--- src/rtl/uart_tx_arbiter.sv ---
// uart_tx_arbiter
//   Shares one 8N1 serial transmit line between NUM_REQ byte sources.
//   A round-robin arbiter picks one requester per frame; the accepted byte
//   is latched and shifted out LSB first at CLK_FREQ/BAUD clocks per bit.
//
// Optional build macro: UART_TX_ARBITER_LOCK_EN
//   Adds req_lock. The last accepted requester keeps the line while its
//   lock and valid stay high, so multi-byte messages go out contiguously.
//
// Ports
//   clk        system clock
//   rst_n      synchronous active-low reset
//   req_data   byte for requester i at [8i+7:8i]
//   req_valid  requester i has a byte pending (data held until accepted)
//   req_lock   (macro only) keep the grant on the last accepted requester
//   req_ready  one-hot accept strobe, only ever high in IDLE
//   tx         serial line, idles high
//   busy       high while a frame is in START/DATA/STOP
//   grant_id   index of the last accepted requester
//
// state | meaning
// ------+------------------------------------------------------
// IDLE  | line high, arbitrate, accept one byte when any valid
// START | start bit (tx=0) for CLKS_PER_BIT cycles
// DATA  | 8 data bits, LSB first, CLKS_PER_BIT cycles each
// STOP  | stop bit (tx=1) for CLKS_PER_BIT cycles
module uart_tx_arbiter #(
  parameter int CLK_FREQ = 100000000,
  parameter int BAUD     = 1000000,
  parameter int NUM_REQ  = 4,
  localparam int CLKS_PER_BIT = CLK_FREQ / BAUD,
  localparam int ID_W         = $clog2(NUM_REQ)
) (
  input  logic                 clk,
  input  logic                 rst_n,
  input  logic [NUM_REQ*8-1:0] req_data,
  input  logic [NUM_REQ-1:0]   req_valid,
`ifdef UART_TX_ARBITER_LOCK_EN
  input  logic [NUM_REQ-1:0]   req_lock,
`endif
  output logic [NUM_REQ-1:0]   req_ready,
  output logic                 tx,
  output logic                 busy,
  output logic [ID_W-1:0]      grant_id
);

  localparam int CNT_W = $clog2(CLKS_PER_BIT);
  localparam logic [CNT_W-1:0] BIT_END = CNT_W'(CLKS_PER_BIT - 1);

  generate
    if (CLKS_PER_BIT < 2) begin : g_bad_baud
      $error("uart_tx_arbiter: CLK_FREQ/BAUD must be at least 2");
    end
    if (NUM_REQ < 2 || NUM_REQ > 16) begin : g_bad_num_req
      $error("uart_tx_arbiter: NUM_REQ must be in 2..16");
    end
  endgenerate

  typedef enum logic [1:0] {
    IDLE  = 2'd0,
    START = 2'd1,
    DATA  = 2'd2,
    STOP  = 2'd3
  } state_t;

  state_t            state;
  logic [ID_W-1:0]   ptr;
  logic [CNT_W-1:0]  baud_cnt;
  logic [2:0]        bit_cnt;
  logic [7:0]        shift_q;

  logic              any_valid;
  logic [ID_W-1:0]   rr_pick;
  logic [ID_W-1:0]   rr_idx;
  logic [ID_W-1:0]   grant_idx;
  logic [NUM_REQ-1:0] grant_onehot;
  logic              accept;

  // Round-robin search starts just after the last winner and wraps.
  always_comb begin
    any_valid = 1'b0;
    rr_pick   = ptr;
    rr_idx    = '0;
    for (int i = 1; i <= NUM_REQ; i++) begin
      rr_idx = ID_W'((int'(ptr) + i) % NUM_REQ);
      if (!any_valid && req_valid[rr_idx]) begin
        any_valid = 1'b1;
        rr_pick   = rr_idx;
      end
    end
  end

`ifdef UART_TX_ARBITER_LOCK_EN
  // have_grant stops the reset value of ptr from looking like a real owner.
  logic have_grant;
  logic lock_hit;
  assign lock_hit  = have_grant && req_lock[ptr] && req_valid[ptr];
  assign grant_idx = lock_hit ? ptr : rr_pick;
`else
  assign grant_idx = rr_pick;
`endif

  always_comb begin
    grant_onehot = '0;
    grant_onehot[grant_idx] = 1'b1;
  end

  // Gated by rst_n so nothing is handed a phantom accept while reset holds
  // the FSM; no path from req_data.
  assign accept    = rst_n && (state == IDLE) && any_valid;
  assign req_ready = accept ? grant_onehot : '0;

  always_ff @(posedge clk) begin
    if (!rst_n) begin
      state    <= IDLE;
      ptr      <= ID_W'(NUM_REQ - 1);
      grant_id <= '0;
      baud_cnt <= '0;
      bit_cnt  <= '0;
      shift_q  <= '0;
      tx       <= 1'b1;
      busy     <= 1'b0;
`ifdef UART_TX_ARBITER_LOCK_EN
      have_grant <= 1'b0;
`endif
    end else begin
      case (state)
        IDLE: begin
          tx       <= 1'b1;
          busy     <= 1'b0;
          baud_cnt <= '0;
          bit_cnt  <= '0;
          if (any_valid) begin
            shift_q  <= req_data[8*grant_idx +: 8];
            ptr      <= grant_idx;
            grant_id <= grant_idx;
            tx       <= 1'b0;
            busy     <= 1'b1;
            state    <= START;
`ifdef UART_TX_ARBITER_LOCK_EN
            have_grant <= 1'b1;
`endif
          end
        end
        START: begin
          if (baud_cnt == BIT_END) begin
            baud_cnt <= '0;
            bit_cnt  <= '0;
            tx       <= shift_q[0];
            state    <= DATA;
          end else begin
            baud_cnt <= baud_cnt + 1'b1;
          end
        end
        DATA: begin
          if (baud_cnt == BIT_END) begin
            baud_cnt <= '0;
            if (bit_cnt == 3'd7) begin
              tx    <= 1'b1;
              state <= STOP;
            end else begin
              bit_cnt <= bit_cnt + 1'b1;
              shift_q <= shift_q >> 1;
              // next bit is shift_q[1] before the shift lands
              tx      <= shift_q[1];
            end
          end else begin
            baud_cnt <= baud_cnt + 1'b1;
          end
        end
        STOP: begin
          if (baud_cnt == BIT_END) begin
            baud_cnt <= '0;
            busy     <= 1'b0;
            tx       <= 1'b1;
            state    <= IDLE;
          end else begin
            baud_cnt <= baud_cnt + 1'b1;
          end
        end
        default: begin
          state <= IDLE;
          tx    <= 1'b1;
          busy  <= 1'b0;
        end
      endcase
    end
  end

endmodule

--- config.mk ---
export PLATFORM = asap7
export DESIGN_NAME = uart_tx_arbiter
export DESIGN_NICKNAME = d
export VERILOG_FILES = /design/src/rtl/uart_tx_arbiter.sv
export SDC_FILE = /design/constraint.sdc
export NUM_CORES = 1
export LEC_CHECK = 0
export BUFFER_PORTS_ARGS = -buffer_cell BUFx2_ASAP7_75t_R
export CAP_MARGIN = 20
export CORE_MARGIN = 1
export CORE_UTILIZATION = 34
export CORNER = TC
export DETAILED_ROUTE_END_ITERATION = 10
export PLACE_DENSITY = 0.65
export SYNTH_ARGS = -nofsm -noshare
export SYNTH_HDL_FRONTEND = slang
export SYNTH_SLANG_ARGS = --single-unit
--- constraint.sdc ---
# times in ps, capacitances in fF
create_clock -name clk -period 236 [get_ports clk]
set_input_delay 35.4 -clock clk [delete_from_list [all_inputs] [get_ports clk]]
set_output_delay 35.4 -clock clk [all_outputs]
set_load 5 [all_outputs]
==> flow_summary.ini, run 1 <==
[grt]
grt_usage_pct = 6.00
grt_start_max_net_pins = 19
grt_pass1_vias = 2054
grt_pass1_wl_um = 897
grt-ovfl-total = 0

[cells_and_area]
layout_commonest_cell = BUFx2
synthToLayoutAreaGrowth_pct = 36.7
final_area_um2 = 35.0
drive_gt1_share_pct = 58.9
antenna_cells = 0
n_fill_cell = 373
final_nets = 321
final_cell_mix = 45 x BUFx2, 33 x BUFx3, 26 x DFFHQNx1, 21 x INVx1, 21 x AND3x1

[pwr]
power_density_mw_per_mm2 = 11700
finalPower_uw = 409
ir_drop_mv = 2.77
leakagePower_uw = 0.0331

[critical_path]
startpoint_type = flip-flop
critical_path_arrival_ps = 272
critical_path_class = flip-flop to output port
r2r_cells = 6
crit_path_max_fanout = 4
required_ps = 201
crit_path_end_kind = output port

[synthesis]
synth_top_area_share_pct = 29.6
synthSimpleGateAreaFrac_pct = 29.6
synth_nets = 240
synth_largest_area_cell = DFFHQNx1
yosysWarnings = 1
synth_xor_area_share_pct = 1.25
netlist_instances = 202
synth-adder-area-share_pct = 0
synthTopCellsByArea = DFFHQNx1 30%, AND3x1 8.5%, AO211x2 7.3%
synth_compound_area_share_pct = 31.3
yosys.cell_types.count = 32
synth_area_um2 = 25.6
synth.yosys.seq_area_share_pct = 29.6
yosys_register_bits = 26
synth_comb_area_leader = compound AO/OA/AOI/OAI gates
syn_avg_cell_area_um2 = 0.127

[timing]
post-route-period-util_pct = 130
setup_viol = 13
rsz0062_at_grt = true
hold_violations = 0
max_freq_mhz = 3250
finClkSkew_ps = 4.63
slew_headroom_pct = 83.5
tightest_slew_ps = 52.9
final.min_clock_period_ps = 307
maxSlewViolCount = 0
finalWorstSetupSlack_ps = -71.4

[clock_network]
cts_sinks = 26
cts_tree = done
clock_latency_ps = 52
root_buffer = BUFx2
htree_num_levels = 1
tritoncts.num_buffers = 3
clkSlewWorstSetupHoldPaths_ps = 46
cts_max_path_buffers = 2

[floorplan]
fp.coreArea_um2 = 72.3
row_count = 31
dieArea_um2 = 114
fp.dieH_um = 10.7
io_pins = 46
die_x_um = 10.7
start_util_pct = 35.4

[job]
cap_violations = 0

[placed_design]
dpl-instance-area_um2 = 33.2
gp_congestion = 0.517
io_buffer_count = 45
place.detailed.hpwl_um = 428

[hold_path]
worstHoldPathType = primary input to flip-flop
whs_path_depth = 3

[outcome]
violations = negative setup slack
status = complete, but fails checks

[routing]
drc = 0
viasPerCell = 6.22
wl_per_cell_um = 1.58
vias = 2139
ant_nets = 0
first_pass_iters = 4
wl_um = 544
drt_iter0_markers = 52
## final cells by class
class / count / area [µm²] / share of cell area (%)
clock buffer: 4 / 0.335 / 0.959
inverter: 22 / 0.977 / 2.79
multi-input combinational: 142 / 16.4 / 47.0
sequential: 26 / 7.58 / 21.7
tap: 62 / 1.81 / 5.17
timing repair buffer: 88 / 7.84 / 22.4
## path summary, 6_finish.rpt
path	startpoint	endpoint	slack, ps
worst max-delay path	ptr[0]	req_ready[1]	-71
worst min-delay path	rst_n	ptr[0]	10
worst max register to register	ptr[0]	shift_q[5]	-36
worst min register to register	shift_q[4]	shift_q[4]	65
## Yosys cell counts, drive strengths merged
cell type  count
AO221          8
AO21           5
OAI22          2
XOR2           2
AND4           1
BUF           12
AND3          25
AO211          8
AO32           8
AOI21          3
OAI21          3
AND2          14
OR4            5
OA211         13
DFFHQN        26
AO22           1
NAND2         11
OA21           8
NOR2           6
NAND3          1
OR3           13
INV           22
OR2            5
## critical path, stage by stage, from the launching register on
cell and delay (ps):
DFFHQNx1 79, NAND2x1 15, OA211x2 42, OAI21x1 19, BUFx6f 21, AND3x4 24, BUFx6f 19
## cell families after synthesis
family,after synthesis
xor gates and xnor gates,2
DFF,26
AOI/OAI and AO/OA,59
and+or+nand+nor,81
buffers and inverters,34
## timing repair
item,CTS,global route
resized for setup,16,4
cloned,0,1
pin swaps,12,10
hold endpoints to repair,2,0
endpoints found under the setup margin,15,20
hold buffers,1,0
setup buffers,5,5
## stage by stage
step	TNS, ps	utilization (%)	worst slack [ps]	hold WS, ps	instances
after floorplan	-163	-	-16.6	58.9	202
after global placement	-212	46.0	-18.7	60.5	330
after detailed placement	-247	46.0	-21.3	60.2	330
after CTS	-571	47.7	-73.4	10.1	340
after global routing	-668	48.4	-80.6	9.33	344
final	-557	48.4	-71.4	9.69	344
## layer usage
metal / up-vias / track usage [%] / share of wire (%) / wire, µm
M2: 1119 / 13.7 / 42 / 231
M5: 0 / 1.35 / 2.4 / 13
M7: - / 0 / 0 / 0
M3: 105 / 11.0 / 44 / 240
M6: 0 / 0 / 0 / 0
M4: 18 / 3.35 / 11 / 58
M1: 897 / - / - / -
## where the power goes
part           internal [µW]  leakage [µW]  switching (µW)
Combinational            105        0.0269            86.2
Sequential               150       0.00581            6.58
Clock                   20.9      0.000341            40.8
## sequential cells by signal, summed over array words and instances, names as in the netlist
signal	flops
state	2
busy	1
tx	1
bit_cnt	3
ptr	2
shift_q	8
grant_id	2
baud_cnt	7
Power figures use the tool's default switching activity.
==> run 2, diff against run 1 <==
==> constraint.sdc (replaced) <==
# times in ps, capacitances in fF
create_clock -name clk -period 236 [get_ports clk]
set_input_delay 35.4 -clock clk [delete_from_list [all_inputs] [get_ports clk]]
set_output_delay 35.4 -clock clk [all_outputs]
set_load 0.5 [all_outputs]
==> run 2 against run 1 <==
Compared with the run above:
- the run still ends with negative setup slack unresolved
- worst hold slack worse by 4.2 ps
- utilization is 1.5 points lower
- cell count is 0.29% lower
- cell area decreased by 3.0%
- via count is 0.70% lower
- sequential share of layout area rose by 0.67 points
- fmax up 2.5%
- setup slack better by 7.6 ps
- flip-flop and latch count unchanged
- count of clock-buffer cells in the layout unchanged
- die area unchanged
- clock power is essentially flat
- critical path type unchanged
- largest cell class unchanged
- largest power group unchanged
==> flow_summary.ini, run 2 (same netlist as run 1, synthesis figures left out) <==
[grt]
grt_usage_pct = 5.93
grt-ovfl-total = 0
grt_pass1_vias = 2051
grt_start_max_net_pins = 17
grt_pass1_wl_um = 896

[placed_design]
gp_congestion = 0.543
dp_slack_ps = -19.0
io_buffer_count = 45
place.detailed.hpwl_um = 410

[outcome]
violations = negative setup slack
status = complete, but fails checks

[timing]
finClkSkew_ps = 4.23
post-route-period-util_pct = 127
finalWorstSetupSlack_ps = -63.8
slew_headroom_pct = 79.6
hold_violations = 0
max_freq_mhz = 3340
setup_viol = 14
final.min_clock_period_ps = 300
rsz0062_at_grt = true
maxSlewViolCount = 0
timing.hold.ws_ps = 5.48
tightest_slew_ps = 65.2

[pwr]
leakagePower_uw = 0.0316
finalPower_uw = 385
p_sw_share_pct = 31.5
p_seq_share_pct = 40.7
p_int_uw = 264
p_switching_uw = 121
ir_drop_mv = 3.83
power_density_mw_per_mm2 = 11300
clockPowerShare_pct = 16.0
pwr-share-comb_pct = 43.3

[clock_network]
cts_max_path_buffers = 2
htree_num_levels = 1
clock_latency_ps = 51
root_buffer = BUFx2
clkSlewWorstSetupHoldPaths_ps = 47
hold_buffers = 0
cts_sinks = 26
cts_tree = done
tritoncts.num_buffers = 3

[critical_path]
critical_path_class = flip-flop to output port
critical_path_arrival_ps = 264
startpoint_type = flip-flop
crit_path_end_kind = output port
required_ps = 201
crit_path_max_fanout = 4

[routing]
viasPerCell = 6.19
wl_um = 528
ant_nets = 0
drt_iter0_markers = 50
drc = 0
vias = 2124
wl_per_cell_um = 1.54
first_pass_iters = 4

[cells_and_area]
final_cell_mix = 44 x BUFx2, 41 x BUFx3, 26 x DFFHQNx1, 25 x AND3x1, 21 x INVx1
layout_commonest_cell = BUFx2
max_flop_register = shift_q
largest_register_ffs = 8
synthToLayoutAreaGrowth_pct = 32.6
drive_gt1_share_pct = 56.9
final_nets = 320
largestRegisters = shift_q: 8 flops, baud_cnt: 7 flops, bit_cnt: 3 flops
antenna_cells = 0

[floorplan]
fp.dieH_um = 10.7
start_util_pct = 35.4
dieArea_um2 = 114
io_pins = 46
fp.coreArea_um2 = 72.3
die_x_um = 10.7
row_count = 31

[job]
cap_violations = 0

[hold_path]
worstHoldPathType = primary input to flip-flop
==> run 2: worst max-delay path, cell delays in order, from the launching register on <==
cell      delay [ps]
DFFHQNx1          79
NAND2x2           13
BUFx3             19
AOI21x1           23
OR2x2             33
AND3x1            26
BUFx3             18
==> run 2: final cells by class <==
| class | instances | area [µm²] |
|---|---|---|
| multi-input combinational | 142 | 16.0 |
| tap | 62 | 1.81 |
| timing repair buffer | 87 | 7.28 |
| clock buffer | 4 | 0.335 |
| fill | 379 | 38.4 |
| inverter | 22 | 0.977 |
| sequential | 26 | 7.58 |
==> run 2: metrics by stage <==
step | TNS [ps] | utilization (%) | area, µm² | instances
4_1_cts | -486 | 46.3 | 33.5 | 338
5_1_grt | -591 | 46.9 | 33.9 | 343
2_1_floorplan | -134 | - | 25.6 | 202
6_report | -470 | 46.9 | 33.9 | 343
3_3_place_gp | -151 | 44.7 | 32.3 | 325
3_5_place_dp | -179 | 44.7 | 32.3 | 325
==> run 2: repair_timing <==
item                                    in CTS  in global routing
endpoints found under the setup margin      15                 16
pin swaps                                   12                 18
resized for setup                            6                  1
setup buffers                               11                  8
==> run 2: final timing paths <==
kind | from | to | slack [ps] | cells after the start
max | ptr[0] | req_ready[3] | -64 | 6
min | rst_n | ptr[0] | 5 | 2
max reg2reg | ptr[0] | shift_q[1] | -28 | 6
min reg2reg | shift_q[4] | shift_q[4] | 66 | 2
==> run 2: power groups by stage <==
stage	Clock (µW)	Sequential (µW)	Combinational, µW
floorplan	0	162	123
global placement	0	163	158
detailed placement	0	163	158
CTS	63.1	157	166
global route	65.8	157	175
finish	61.5	157	167
==> run 2: layer usage <==
layer,wire [µm],GRT usage [%]
M3,223,10.4
M7,0,0
M4,72,4.08
M2,222,13.6
M5,10,1.01
M6,0,0
==> run 3, diff against run 2 <==
- PLACE_DENSITY: 0.65 -> not set
==> run 3 against run 2 <==
Compared with the run above:
- sequential share of layout area is 0.19 points lower
- the run still ends with negative setup slack unresolved
- power is 0.43% lower
- setup slack better by 1.0 ps
- critical endpoint unchanged
- non-clock buffer count is 2 higher
- flip-flop and latch count stayed put
- utilization is 0.48 points higher
- cell area is 1.0% higher
==> flow_summary.ini, run 3 (same netlist as run 1, synthesis figures left out) <==
[critical_path]
worst_r2r_endpoint = shift_q[1]
crit_end = req_ready[3]
crit_start = ptr[0]
path_buf_inv = 2
r2r_slack_ps = -44
r2r_cells = 7
critical_path_arrival_ps = 263
cp_slowest_cell = DFFHQNx1
critical_path_class = flip-flop to output port
required_ps = 201
r2r-start = ptr[0]
startpoint_type = flip-flop
worstPathCellList = NAND2x2, BUFx3, AOI21x1, OR2x2, AND3x1, BUFx3
slowest_delay_ps = 78
crit_family = flip-flops
worst-path-stages = 6
crit_path_end_kind = output port
crit_path_max_fanout = 4
critPathMostFrequentCell = BUFx3

[cells_and_area]
largest_register_ffs = 8
n_fill_cell = 374
final_nets = 322
synthToLayoutAreaGrowth_pct = 34.0
antenna_cells = 0
register_area_um2 = 7.60
layout_commonest_cell = BUFx2
final_area_um2 = 34.3
layoutNonFillerInstCount = 345
drive_gt1_share_pct = 58.7
largestRegisters = shift_q: 8 flops, baud_cnt: 7 flops, bit_cnt: 3 flops
final_cell_mix = 44 x BUFx2, 43 x BUFx3, 25 x DFFHQNx1, 24 x AND3x1, 21 x INVx1
max_flop_register = shift_q
multiInputGateArea_um2 = 16.2

[timing]
finClkSkew_ps = 4.44
post-route-period-util_pct = 127
finalWorstSetupSlack_ps = -62.8
setup_viol = 15
maxSlewViolCount = 0
timing.hold.ws_ps = 3.59
tightest_slew_ps = 64.5
final.min_clock_period_ps = 299
max_freq_mhz = 3350
rsz0062_at_grt = true
hold_violations = 0
slew_headroom_pct = 79.8

[floorplan]
die_x_um = 10.7
io_pins = 46
start_util_pct = 35.4
fp.dieH_um = 10.7
row_count = 31
dieArea_um2 = 114
fp.coreArea_um2 = 72.3

[placed_design]
dp.cells = 328
dpl-instance-area_um2 = 32.5
gp_congestion = 0.539
place.detailed.hpwl_um = 425
io_buffer_count = 45

[clock_network]
clock_latency_ps = 52
htree_num_levels = 1
cts_tree = done
cts_sinks = 26
hold_buffers = 0
root_buffer = BUFx2
cts_max_path_buffers = 2
tritoncts.num_buffers = 3
clkSlewWorstSetupHoldPaths_ps = 48

[routing]
drt_iter0_markers = 55
first_pass_iters = 4
vias = 2109
wl_um = 537
wl_per_cell_um = 1.56
viasPerCell = 6.11
drc = 0
ant_nets = 0

[grt]
grt-ovfl-total = 0
grt_pass1_wl_um = 877
grt_pass1_vias = 1983
grt_usage_pct = 5.87
grt_start_max_net_pins = 17

[outcome]
violations = negative setup slack
status = complete, but fails checks

[pwr]
leakagePower_uw = 0.0320
ir_drop_mv = 2.80
finalPower_uw = 383
power_density_mw_per_mm2 = 11200

[job]
cap_violations = 0

[hold_path]
worstHoldPathType = primary input to flip-flop
==> run 3: worst min path at each step <==
stage	start	end	slack (ps)	depth (start not counted)
final	rst_n	ptr[1]	4	2
after global routing	rst_n	ptr[1]	4	2
after CTS	rst_n	ptr[1]	3	2
after detailed placement	shift_q[7]	shift_q[7]	67	2
after global placement	shift_q[7]	shift_q[7]	66	2
after floorplan	rst_n	ptr[0]	59	2
==> run 3: layer usage <==
| metal | track usage, % | routed length, µm | vias to the layer above |
|---|---|---|---|
| M1 | - | - | 898 |
| M2 | 13.7 | 221 | 1081 |
| M3 | 10.4 | 235 | 117 |
| M4 | 3.03 | 65 | 13 |
| M5 | 1.76 | 14 | 0 |
| M6 | 0 | 0 | 0 |
| M7 | 0 | 0 | - |
==> run 3: timing repair <==
item                       4_1_cts  5_1_grt
pin swaps                        8       13
resized for setup                6        6
setup endpoints to repair       14       20
setup buffers                   12        5
==> run 3: layout make-up <==
type                            count  area share, %
Sequential cell                    26           22.2
Clock inverter                      1          0.213
Timing Repair Buffer               89           21.7
Inverter                           22           2.85
Clock buffer                        3          0.638
Multi-Input combinational cell    142           47.1
Tap cell                           62           5.27
==> run 3: stage by stage <==
step	util (%)	TNS [ps]	setup slack [ps]
6_report	47.4	-573	-62.8
5_1_grt	47.4	-673	-71.5
4_1_cts	47.1	-578	-67.5
3_5_place_dp	45.0	-160	-17.4
3_3_place_gp	45.0	-145	-16.1
2_1_floorplan	-	-134	-15.5
==> run 3: report_power, final <==
part	switching [µW]	internal, µW
combinational	73.1	94.2
clock	42.9	15.2
sequential	7.29	150
